<file path="config.mk">
export PLATFORM = ihp-sg13g2
export DESIGN_NAME = sub_serial
export DESIGN_NICKNAME = d
export VERILOG_FILES = /design/src/rtl/sub_serial.sv
export SDC_FILE = /design/constraint.sdc
export NUM_CORES = 1
export LEC_CHECK = 0
export BUFFER_PORTS_ARGS = -buffer_cell sg13g2_buf_1
export CAP_MARGIN = 25
export CORE_MARGIN = 20
export CORE_UTILIZATION = 39
export CTS_CLUSTER_SIZE = 4
export DETAILED_ROUTE_END_ITERATION = 7
export REMOVE_ABC_BUFFERS = 1
export SYNTH_ARGS = -nofsm -noshare
export SYNTH_HDL_FRONTEND = slang
export SYNTH_SLANG_ARGS = --single-unit
export TNS_END_PERCENT = 1
</file>
<file path="constraint.sdc">
create_clock -name clk -period 0.95 [get_ports clk]
set_clock_uncertainty 0.05 [all_clocks]
set_input_delay 0.1425 -clock clk [delete_from_list [all_inputs] [get_ports clk]]
set_output_delay 0.1425 -clock clk [all_outputs]
set_load 0.005 [all_outputs]
</file>
<file path="src/rtl/sub_serial.sv">
// Bit-serial two's-complement subtractor: out = a - b, LSB first, one bit per clock.
// Level-enable start/done handshake shared with the serial adder.
module sub_serial #(
  parameter int WIDTH = 8,
  parameter int CNT_W = 3
) (
  input  logic             clk,
  input  logic             rst,
  input  logic             en,
  input  logic [WIDTH-1:0] a,
  input  logic [WIDTH-1:0] b,
  output logic [WIDTH-1:0] out,
  output logic             borrow,
  output logic             busy,
  output logic             done
);

  typedef enum logic [1:0] {
    IDLE = 2'd0,
    SUB  = 2'd1,
    DONE = 2'd2
  } state_t;

  state_t           state;
  logic [WIDTH-1:0] a_reg;
  logic [WIDTH-1:0] b_reg;
  logic [CNT_W-1:0] count;
  logic             brw;
  logic             d;
  logic             brw_next;

  always_comb begin
    d        = a_reg[0] ^ b_reg[0] ^ brw;
    brw_next = (~a_reg[0] & b_reg[0]) | (~a_reg[0] & brw) | (b_reg[0] & brw);
  end

  always_ff @(posedge clk or posedge rst) begin
    if (rst) begin
      state  <= IDLE;
      a_reg  <= '0;
      b_reg  <= '0;
      count  <= '0;
      brw    <= 1'b0;
      out    <= '0;
      borrow <= 1'b0;
    end else begin
      case (state)
        IDLE: begin
          if (en) begin
            a_reg  <= a;
            b_reg  <= b;
            out    <= '0;
            count  <= '0;
            brw    <= 1'b0;
            borrow <= 1'b0;
            state  <= SUB;
          end
        end
        SUB: begin
          // Difference bits enter at the MSB so the first bit ends at bit 0.
          out   <= {d, out[WIDTH-1:1]};
          a_reg <= a_reg >> 1;
          b_reg <= b_reg >> 1;
          brw   <= brw_next;
          count <= count + 1'b1;
          if (count == CNT_W'(WIDTH - 1)) begin
            borrow <= brw_next;
            state  <= DONE;
          end
        end
        DONE: begin
          if (!en) state <= IDLE;
        end
        default: state <= IDLE;
      endcase
    end
  end

  assign busy = (state == SUB);
  assign done = (state == DONE);

endmodule
</file>
# Word-level counts from Yosys, hierarchy flattened
# Cells that the tools add are included.
# W data, S select, Z words.
[classes]
reduce_logical = 5
eq_ne = 6
add_sub_neg = 1
bitwise_logic = 8
mux = 16
[ops]
columns = ["op", "n"]
rows = [
  ["$pmux W8 S2", 3],
  ["$mux W8", 3],
  ["$mux W2", 3],
  ["$pmux W2 S3", 1],
  ["$pmux W3 S2", 1],
  ["$reduce_and A3 Y1", 2],
  ["$ne A2 B2 Y1 const B", 2],
  ["$pmux W1 S2", 2],
  ["$add A3 B1 Y3 const B", 1],
  ["$and A1 B1 Y1", 3],
  ["$eq A3 B3 Y1 const B", 1],
  ["$mux W3", 1],
  ["$eq A2 B1 Y1 const B", 1],
  ["$eq A2 B2 Y1 const B", 1],
  ["$logic_not A2 Y1", 1],
  ["$mux W1", 2],
  ["$ne A2 B1 Y1 const B", 1],
  ["$or A1 B1 Y1", 2],
  ["$reduce_and A2 Y1", 1],
  ["$reduce_bool A2 Y1", 1],
  ["$xor A1 B1 Y1", 2],
  ["$not A1 Y1", 1],
]
[word_totals]
output_inout_bits = 11
ff_bits = 31
inputBits = 19

# Logic depth before layout (Yosys ltp)
# Gate-level depths: netlist of run 1.
[logic_depth]
depth_word = 6
ltp_mapped = 7
depth_no_buf = 6

# Worst setup path before layout of run 1
# Ideal clock, no wire load.
[synth_path]
kind = "reg2reg"
startpoint = "register state[0]"
endpoint = "register b_reg[6]"
setup_slack_ps = 82
period_less_slack_ps = 868
stages_incl_launch_ff = 8
t_arrival_ps = 691
setup_ps = 127
required_time_ps = 773
cell_sequence = "dfrbpq_1 > buf_8 > nand2_2 > inv_4 > buf_8 > and2_1 > a21oi_1 > o21ai_1"
[synth_via]
elab_chain_cells = 3
word_cells_on_any_way = 6
cone_classes = "2 x eq/ne; 1 x mux; 3 x reduce/logical"
[synth_lines]
columns = ["element", "line", "text"]
rows = [
  ["start: declaration", "24", "state_t state;"],
  ["start signal: assignment", "39", "state <= IDLE;"],
  ["start signal: assignment", "56", "state <= SUB;"],
  ["start signal: assignment", "68", "state <= DONE;"],
  ["$eq A2 B1 Y1 / $logic_not A2 Y1 (equally long branches)", "47", "case (state)"],
  ["$reduce_bool A2 Y1 (no line) / $ne A2 B2 Y1 (equally long branches)", "-", ""],
  ["$reduce_and A2 Y1 (no line)", "-", ""],
  ["end signal: assignment", "63", "b_reg <= b_reg >> 1;"],
  ["end: declaration", "26", "logic [WIDTH-1:0] b_reg;"],
]
# Parallel ways exist; a longest one is shown, timed or not.
# A chain may end at the register's enable or synchronous reset.

# Worst setup path after layout of run 1
[layout_path]
startpoint = "register state[0]"
endpoint = "register b_reg[1]"
# The elaborated chain is that of the path after synthesis.

==> run metrics, run 1 <==
largest net degree at the start of global routing 9; Synth top area share 0.576; share of cells above drive strength 1 0.158; #FFs+latches synth 31; Register-to-Register Path Depth 7; initial antenna violation count 0; switching share of power 0.258; Int Pwr 3.72 mW; final worst slack 0.0523 ns; worst hold path depth 3; nets 223; Fmax 1.11 GHz; Metal2 wire length 2670 um; Final Hold Fails 0; max-fanout violation count 0; H-tree levels 3; multiplexer area fraction after synthesis 0.0138; Top Ports 30; commonest cells in the netlist dfrbpq_1 (31), nand2_1 (18), o21ai_1 (18); Initial Utilization 0.407; LEAKAGE 221 nW; clock sink count 31; YS warnings 1; VDD IR max 11,800 uV; WL per Instance 23.5 um; Crit Path Category flip-flop to flip-flop; cell area after synthesis 2640 um2; r2r setup slk 0.05 ns; Avg Inst Size Synth 17.5 um2; Least-Margin Pin Slew 0.260 ns; core area 6480 um2; DRT antenna net count 0; Highest Signal Layer Metal4; DRC Markers 0; Total Neg Setup Slack 0 ns; Yosys top cell by area dfrbpq_1; worst hold path class input port to flip-flop; CTS tree done; final setup vio count 0; Metal3 WL 2060 um; Slew Viols, Final 0; GRT overflow 0; hold-fix buffers at CTS 0; status finished, final reports clean; Placed Instances 190; crit end category flip-flop; DP HPWL 3680 um; post-layout util 0.489; clk buf depth 2; Vias/cell 5.60; period utilization 0.945; Core Rows 21; XOR/XNOR Fraction of Synth Area 0.0110; gpl congestion 0.501; Place WS 0.0256 ns; Max transition margin 0.896; Pre-Repair DR Iteration Count 4; Antenna diodes 0; Area Overhead vs Synth 20.2%; Synth area leaders dfrbpq_1 (58%), o21ai_1 (6.2%), a22oi_1 (5.4%); routed vias 1,137; portion of total power attributed to combinational logic 0.315; largest family of logic cells by synthesized area compound AO/OA/AOI/OAI gates; Detailed Route WL 4770 um; Pwr per Cell Area 1580 nW/um2; most common cell in the netlist dfrbpq_1; CTS clock-pin slew for the worst setup and hold paths 0.04 ns; post-synthesis compound-gate area fraction 0.167; Metal4 routed WL 45 um; Die Ht 122 um; Most used DFF post-synth dfrbpq_1; Worst Path Required 0.98 ns; Tap Count 0; part of the Yosys area used for sequential elements 0.576; arrival time worst endpoint 0.93 ns; Max-Cap Viols 0; Cell variety after synth 18; Total Routing Usage GR 0.0482; buffers added on ports 29; Sw Pwr 1.29 mW; clk root buf buf_4; Die X-Extent 122 um; simple-gate share of the synthesized area 0.140; Max Fanout on Critical Path 8; vias in the first global route 1,188; Post-Syn Instances 151; TritonCTS buffer count 9; min cycle time layout 0.898 ns; 1st-iter DRT viols 69; first-pass GRT wire length 7510 um; DIE AREA 14,900 um2; clock power share 0.129; sequential power share 0.556; RSZ-0062 raised after global routing true; startpoint types flip-flop; Clk Latency, worst-skew pair 0.22 ns; post-route insts no fill 203
-- routing by layer --
| layer | vias up | GRT usage |
|---|---|---|
| Metal2 | 493 | 0.123 |
| Metal3 | 8 | 0.0750 |
| Metal4 | 0 | 0 |
| Metal1 | 636 | - |
| Metal5 | - | 0 |
-- power by group through the flow --
stage               registers (mW)  logic (mW)  clock network, mW
floorplan                     2.75       0.845                  0
global placement              2.77        1.37                  0
detailed placement            2.80        1.43                  0
CTS                           2.79        1.54              0.668
global route                  2.83        1.74              0.719
finish                        2.79        1.58              0.645
-- through the flow --
stage / total power, mW / hold WS [ns] / area (um2)
2_1_floorplan: 3.59 / 0.196 / 2500
3_3_place_gp: 4.14 / 0.221 / 2940
3_5_place_dp: 4.23 / 0.225 / 2940
4_1_cts: 5.00 / 0.0444 / 3140
5_1_grt: 5.30 / 0.0539 / 3170
6_report: 5.01 / 0.0569 / 3170
-- cell usage in the layout (no fill, tap or decap) --
cell type  synthesis  layout
inv_4              2       2
mux2_1             2       2
nand3_1            4       4
nand3b_1           1       1
and2_1            14      14
a22oi_1           13      13
nor2_1             4       4
dfrbpq_1          31      29
xnor2_1            2       2
a21oi_1           15      15
buf_2              5       6
buf_1              0      33
nand2_2            1       1
buf_8              4       7
dfrbpq_2           0       2
buf_4              0      14
o21ai_1           18      18
nor3_1             1       1
and3_1             1       1
nand2_1           18      18
inv_1             15      16
-- final timing paths --
path	startpoint	end
worst max-delay path	state[0]$_DFFE_PP0P_	b_reg[1]$_DFFE_PP0P_
worst min-delay path	a[7]	a_reg[7]$_DFFE_PP0P_
worst max register to register	state[0]$_DFFE_PP0P_	b_reg[1]$_DFFE_PP0P_
worst min register to register	b_reg[3]$_DFFE_PP0P_	b_reg[3]$_DFFE_PP0P_
max in group asynchronous	rst	count[2]$_DFFE_PP0P_
min in group asynchronous	rst	b_reg[5]$_DFFE_PP0P_
-- kinds of logic after synthesis --
kind of cell    after synthesis
flops                        31
mux                           2
buf+inv                      26
simple gates                 44
compound gates               46
xor+xnor                      2
-- area by class of cell --
| class | count | area [um2] |
|---|---|---|
| fill | 403 | 3310 |
| sequential | 31 | 1520 |
| multi-input combinational | 94 | 875 |
| timing repair buffer | 51 | 532 |
| clock buffer | 9 | 131 |
| inverter | 17 | 103 |
| clock inverter | 1 | 5.44 |
-- critical path, stage by stage (launching register included) --
cell	delay (ns)
dfrbpq_2	0.21
nand2_2	0.08
inv_4	0.04
buf_8	0.07
buf_8	0.07
and2_1	0.09
a21oi_1	0.04
o21ai_1	0.11
-- timing repair --
action / in CTS / in global routing
pin swaps: 0 / 1
setup endpoints to repair: 1 / 15
resized for setup: 2 / 7
setup buffers: 3 / 0
Power figures use the tool's default switching activity.
==> inputs of run 2 (changes only) <==
CORE_UTILIZATION = 49   (was 39)
PLACE_DENSITY = 0.76   (was not set)
==> run 2 against run 1 <==
  * Register-to-register slack barely moved
  * Clock power about the same
  * Cell area increased by 0.86%
  * Largest cell class unchanged
  * Cell count rose by 0.49%
  * First-iteration DRC count shrank 5.8%
  * Wire length shrank 6.7%
  * Count of clock-buffer cells in the layout is the same
  * Sequential cell count stayed put
  * Critical endpoint is now busy
  * Global-route usage increased by 0.53 points
  * Sequential share of layout area is 0.47 points lower
  * Hold slack lost 0.0053 ns
  * Utilization increased by 15 points
  * Largest power group unchanged
==> run metrics, run 2 (same netlist as run 1, synthesis figures left out) <==
DP HPWL 3550 um (was 3680 um); Int Pwr 3.72 mW (about the same); worst path bufs/invs 4 (was 3); nets 224 (was 223); Crit path max-delay family buffers and inverters (was flip-flops); largest net degree at the start of global routing 9 (unchanged); crit end category output port (was flip-flop); vias in the first global route 1,197 (was 1,188); Pwr per Cell Area 1570 nW/um2 (was 1580 nW/um2); reg-to-reg endpoint a_reg[1]$_DFFE_PP0P_ (was b_reg[1]$_DFFE_PP0P_); Top Ports 30 (unchanged); min cycle time layout 0.893 ns (was 0.898 ns); Max transition margin 0.937 (was 0.896); Antenna diodes 0 (unchanged); first-pass GRT wire length 7330 um (was 7510 um); Register-to-Register Path Depth 7 (unchanged); Die Ht 113 um (was 122 um); clk root buf buf_4 (unchanged); Area Overhead vs Synth 21.2% (was 20.2%); worst hold path class input port to flip-flop (unchanged); Place WS 0.0339 ns (was 0.0256 ns); sequential power share 0.555 (was 0.556); final worst slack 0.0572 ns (was 0.0523 ns); most common cell after layout, fill and taps aside buf_1 (unchanged); switching share of power 0.256 (was 0.258); buffers added on ports 29 (unchanged); DIE AREA 12,800 um2 (was 14,900 um2); crit-path most repeated cell inv_4 (was buf_8); GRT overflow 0 (unchanged); Final Hold Fails 0 (unchanged); final setup vio count 0 (unchanged); Clk Latency, worst-skew pair 0.22 ns (about the same); Metal4 routed WL 78 um (was 45 um); Metal3 WL 1880 um (was 2060 um); Tap Count 0 (unchanged); startpoint types flip-flop (unchanged); status finished, final reports clean (unchanged); most frequent cells in the layout buf_1 (36), dfrbpq_1 (30), o21ai_1 (18), nand2_1 (18), inv_1 (16) (was buf_1 (33), dfrbpq_1 (29), o21ai_1 (18), nand2_1 (18), inv_1 (16)); Vias/cell 5.73 (was 5.60); share of cells above drive strength 1 0.142 (was 0.158); VDD IR max 29,400 uV (was 11,800 uV); r2r setup slk 0.06 ns (was 0.05 ns); clk buf depth 2 (unchanged); Critical Path Max Stage Delay 0.19 ns (was 0.21 ns); TritonCTS buffer count 9 (unchanged); Least-Margin Pin Slew 0.157 ns (was 0.260 ns); Worst Path Required 0.76 ns (was 0.98 ns); WL per Instance 21.8 um (was 23.5 um); 1st-iter DRT viols 65 (was 69); Max-Cap Viols 0 (unchanged); Design Power 5.00 mW (was 5.01 mW); worst hold path depth 3 (unchanged); clock power share 0.128 (was 0.129); period utilization 0.940 (was 0.945); core area 4960 um2 (was 6480 um2); Hold Path Origin b[7] (was a[7]); CTS tree done (unchanged); max-fanout violation count 0 (unchanged); Sw Pwr 1.28 mW (was 1.29 mW); Crit Path Category flip-flop to output port (was flip-flop to flip-flop); arrival time worst endpoint 0.70 ns (was 0.93 ns); routed vias 1,169 (was 1,137); Pre-Repair DR Iteration Count 4 (unchanged); Max Fanout on Critical Path 8 (unchanged); Initial Utilization 0.531 (was 0.407); Detailed Route WL 4450 um (was 4770 um); initial antenna violation count 0 (unchanged); DRT antenna net count 0 (unchanged); crit-path cells inv_4 -> nand2_2 -> inv_4 -> buf_16 -> buf_8 (was nand2_2 -> inv_4 -> buf_8 -> buf_8 -> and2_1 -> a21oi_1 -> o21ai_1); Slew Viols, Final 0 (unchanged); portion of total power attributed to combinational logic 0.317 (was 0.315); Worst path slowest cell dfrbpq_2 (unchanged); clock sink count 31 (unchanged); hold-fix buffers at CTS 0 (unchanged); reg-to-reg critical path startpoint state[1]$_DFFE_PP0P_ (was state[0]$_DFFE_PP0P_); Die X-Extent 113 um (was 122 um); Core Rows 18 (was 21); Fmax 1.12 GHz (was 1.11 GHz); Total Routing Usage GR 0.0535 (was 0.0482); Metal2 wire length 2500 um (was 2670 um); hold worst-path end b_reg[7]$_DFFE_PP0P_ (was a_reg[7]$_DFFE_PP0P_); gpl congestion 0.487 (was 0.501); H-tree levels 3 (unchanged); CTS clock-pin slew for the worst setup and hold paths 0.04 ns (about the same); LEAKAGE 130 nW (was 221 nW); DRC Markers 0 (unchanged); RSZ-0062 raised after global routing true (unchanged)
[run 2: cell types whose count changed in the layout (fill, tap and decap cells not counted), sizes merged]
cell | previous run | this run
buf | 60 | 61
[run 2: cell type report]
class	count	area (um2)
Clock buffer	9	131
Clock inverter	1	5.44
Fill cell	253	1770
Inverter	17	103
Multi-Input combinational cell	94	875
Sequential cell	31	1520
Timing Repair Buffer	52	561
[run 2: worst max path at each step]
| stage | startpoint | endpoint | cells past startpoint |
|---|---|---|---|
| CTS | state[1]$_DFFE_PP0P_ | b_reg[0]$_DFFE_PP0P_ | 7 |
| finish | state[1]$_DFFE_PP0P_ | busy | 5 |
| floorplan | state[0]$_DFFE_PP0P_ | a_reg[7]$_DFFE_PP0P_ | 3 |
| global route | state[0]$_DFFE_PP0P_ | a_reg[6]$_DFFE_PP0P_ | 5 |
| detailed placement | en | out[5]$_DFFE_PP0P_ | 6 |
| global placement | en | a_reg[4]$_DFFE_PP0P_ | 6 |
[run 2: repair_timing]
item	CTS	global route
endpoints found under the hold margin	0	0
setup endpoints to repair	1	6
pin swaps	0	3
setup buffers	1	0
gates resized for setup	4	7
[run 2: power by group through the flow]
stage / Clock [mW] / Combinational [mW] / Sequential (mW)
floorplan: 0 / 0.845 / 2.75
global placement: 0 / 1.36 / 2.77
detailed placement: 0 / 1.41 / 2.80
CTS: 0.659 / 1.46 / 2.79
global route: 0.706 / 1.77 / 2.83
finish: 0.642 / 1.58 / 2.78
[run 2: worst reg2reg max path, stage by stage (launching register included)]
cell and delay [ns]:
dfrbpq_2 0.20, inv_4 0.03, nand2_2 0.04, buf_1 0.09
buf_8 0.09, buf_2 0.09, a21oi_1 0.07, o21ai_1 0.10
[run 2: routing by layer]
layer   part of all wire  track usage
Metal2              0.56        0.141
Metal3              0.42       0.0807
Metal4             0.018            0
Metal5                 0            0
[run 2: stage by stage]
| stage | util | hold WS (ns) | std cells | cell area [um2] | TNS, ns |
|---|---|---|---|---|---|
| 5_1_grt | 0.644 | 0.0452 | 204 | 3200 | -0.0274 |
| 3_5_place_dp | 0.600 | 0.228 | 194 | 2980 | 0 |
| 4_1_cts | 0.631 | 0.0415 | 204 | 3130 | 0 |
| 6_report | 0.644 | 0.0516 | 204 | 3200 | 0 |
| 3_3_place_gp | 0.600 | 0.222 | 194 | 2980 | 0 |
| 2_1_floorplan | - | 0.196 | 142 | 2500 | -23.68 |
==> inputs of run 3 (changes only) <==
CORE_UTILIZATION = 54   (was 49)
PLACE_DENSITY = 0.8   (was 0.76)
clock period = 1 ns   (was 0.95 ns; I/O delays follow)
==> run 3 against run 2 <==
  * Sequential share of layout area rose by 2.6 points
  * Highest routed layer unchanged
  * Combinational power fell by 20%
  * Register-to-register slack barely moved
  * Wire length is 1.3% higher
  * Cell count down 2.0%
  * Cell area is 5.1% lower
  * Sequential power is 5% lower
  * Critical path type is now flip-flop to flip-flop
==> run metrics, run 3 (same netlist as run 1, synthesis figures left out) <==
Total Routing Usage GR 0.0564 (was 0.0535); Final Hold Fails 0 (unchanged); crit-path most repeated cell inv_4 (unchanged); first-pass GRT wire length 7330 um (unchanged); clock sink count 31 (unchanged); core area 4470 um2 (was 4960 um2); Critical Path Max Stage Delay 0.21 ns (was 0.19 ns); initial antenna violation count 0 (unchanged); 1st-iter DRT viols 151 (was 65); Die Ht 110 um (was 113 um); final worst slack 0.0644 ns (was 0.0572 ns); Setup crit end a_reg[3]$_DFFE_PP0P_ (was busy); crit end category flip-flop (was output port); clk buf depth 2 (unchanged); nets 220 (was 224); TritonCTS buffer count 9 (unchanged); vias in the first global route 1,196 (was 1,197); Crit Path Category flip-flop to flip-flop (was flip-flop to output port); Tap Count 0 (unchanged); Least-Margin Pin Slew 0.230 ns (was 0.157 ns); GR Layer Usage Metal3 0.0854 (was 0.0807); worst hold path class input port to flip-flop (unchanged); Max-Cap Viols 0 (unchanged); worst path bufs/invs 3 (was 4); VDD IR max 16,400 uV (was 29,400 uV); arrival time worst endpoint 0.97 ns (was 0.70 ns); DRC Markers 0 (unchanged); Max transition margin 0.908 (was 0.937); GR Metal2 Demand/Resource 0.148 (was 0.141); reg-to-reg endpoint a_reg[3]$_DFFE_PP0P_ (was a_reg[1]$_DFFE_PP0P_); GR Util Metal4 0 (unchanged); Clk Latency, worst-skew pair 0.22 ns (about the same); Design Power 4.53 mW (was 5.00 mW); critical path depth in cells 7 (was 5); reg-to-reg critical path startpoint state[1]$_DFFE_PP0P_ (unchanged); GRT overflow 0 (unchanged); startpoint types flip-flop (unchanged); Pre-Repair DR Iteration Count 4 (unchanged); share of cells above drive strength 1 0.125 (was 0.142); Detailed Route WL 4510 um (was 4450 um); buffers added on ports 29 (unchanged); Worst path slowest cell dfrbpq_2 (unchanged); DRT antenna net count 0 (unchanged); LEAKAGE 107 nW (was 130 nW); placed instance area 2870 um2 (was 2980 um2); Register-to-Register Path Depth 7 (unchanged); H-tree levels 3 (unchanged); Die X-Extent 110 um (was 113 um); routed vias 1,190 (was 1,169); Vias/cell 5.95 (was 5.73); WL per Instance 22.6 um (was 21.8 um); Place WS 0.0287 ns (was 0.0339 ns); Slew Viols, Final 0 (unchanged); critical path launch point state[1]$_DFFE_PP0P_ (unchanged); clk root buf buf_4 (unchanged); Pwr per Cell Area 1490 nW/um2 (was 1570 nW/um2); min cycle time layout 0.936 ns; gpl congestion 0.507 (was 0.487); Max Fanout on Critical Path 8 (unchanged); r2r setup slk 0.06 ns (about the same); Most Used Layer, Global Route Metal2 (unchanged); Area Overhead vs Synth 15.1% (was 21.2%); status finished, final reports clean (unchanged); largest net degree at the start of global routing 9 (unchanged); Fmax 1.07 GHz; max-fanout violation count 0 (unchanged); period utilization 0.936; most frequent cells in the layout buf_1 (37), dfrbpq_1 (29), o21ai_1 (18), nand2_1 (18), inv_1 (16) (was buf_1 (36), dfrbpq_1 (30), o21ai_1 (18), nand2_1 (18), inv_1 (16)); Crit path max-delay family buffers and inverters (unchanged); Worst Path Required 1.03 ns (was 0.76 ns); Top Ports 30 (unchanged); DIE AREA 12,100 um2 (was 12,800 um2); CTS clock-pin slew for the worst setup and hold paths 0.04 ns (about the same); Post-Layout Inst Area 3030 um2 (was 3200 um2); Antenna diodes 0 (unchanged); Final Hold Slack 0.0624 ns (was 0.0516 ns); Initial Utilization 0.589 (was 0.531); CTS tree done (unchanged); most common cell after layout, fill and taps aside buf_1 (unchanged); final setup vio count 0 (unchanged); crit-path cells inv_4 -> nand2_2 -> inv_4 -> buf_2 -> and2_1 -> a21oi_1 -> o21ai_1 (was inv_4 -> nand2_2 -> inv_4 -> buf_16 -> buf_8); DP HPWL 3470 um (was 3550 um); Core Rows 17 (was 18); number of fill cells 218 (was 253)
-- run 3: worst min path at each step --
stage / from / end / slack (ns) / cells past startpoint
floorplan: en / state[1]$_DFFE_PP0P_ / 0.20 / 2
global placement: b_reg[2]$_DFFE_PP0P_ / b_reg[2]$_DFFE_PP0P_ / 0.22 / 2
detailed placement: b_reg[4]$_DFFE_PP0P_ / b_reg[4]$_DFFE_PP0P_ / 0.22 / 2
CTS: b[7] / b_reg[7]$_DFFE_PP0P_ / 0.06 / 3
global route: b[7] / b_reg[7]$_DFFE_PP0P_ / 0.06 / 3
finish: a[7] / a_reg[7]$_DFFE_PP0P_ / 0.06 / 3
-- run 3: repair_timing --
item | CTS | global route
hold buffers | 0 | 0
hold endpoints to repair | 0 | 0
gates resized for setup | 0 | 4
endpoints found under the setup margin | 0 | 13
setup buffers | 0 | 1
-- run 3: layout make-up --
| cell class | count | area (um2) | area share |
|---|---|---|---|
| Clock buffer | 9 | 131 | 0.0431 |
| Timing Repair Buffer | 48 | 397 | 0.131 |
| Clock inverter | 1 | 5.44 | 0.00179 |
| Multi-Input combinational cell | 94 | 875 | 0.288 |
| Inverter | 17 | 103 | 0.0341 |
| Sequential cell | 31 | 1520 | 0.502 |
-- run 3: per-stage QoR --
step	util	setup TNS, ns	instances
3_5_place_dp	0.641	0	189
4_1_cts	0.671	0	199
5_1_grt	0.678	-0.00337	200
2_1_floorplan	-	-22.18	142
6_report	0.678	0	200
3_3_place_gp	0.641	0	189
-- run 3: metal layers --
metal | up-vias | routed length, um
Metal5 | - | 0
Metal4 | 0 | 76
Metal3 | 25 | 2070
Metal2 | 536 | 2360
Metal1 | 629 | -
-- run 3: report_power, final --
group	total [mW]	switching, mW	internal (mW)
logic	1.27	0.675	0.590
clock network	0.614	0.283	0.331
registers	2.65	0.230	2.42
-- run 3: worst register-to-register path: stages, from the launching register on --
cell and delay (ns):
dfrbpq_2 0.21, inv_4 0.04, nand2_2 0.08, inv_4 0.06
buf_2 0.12, and2_1 0.11, a21oi_1 0.04, o21ai_1 0.10
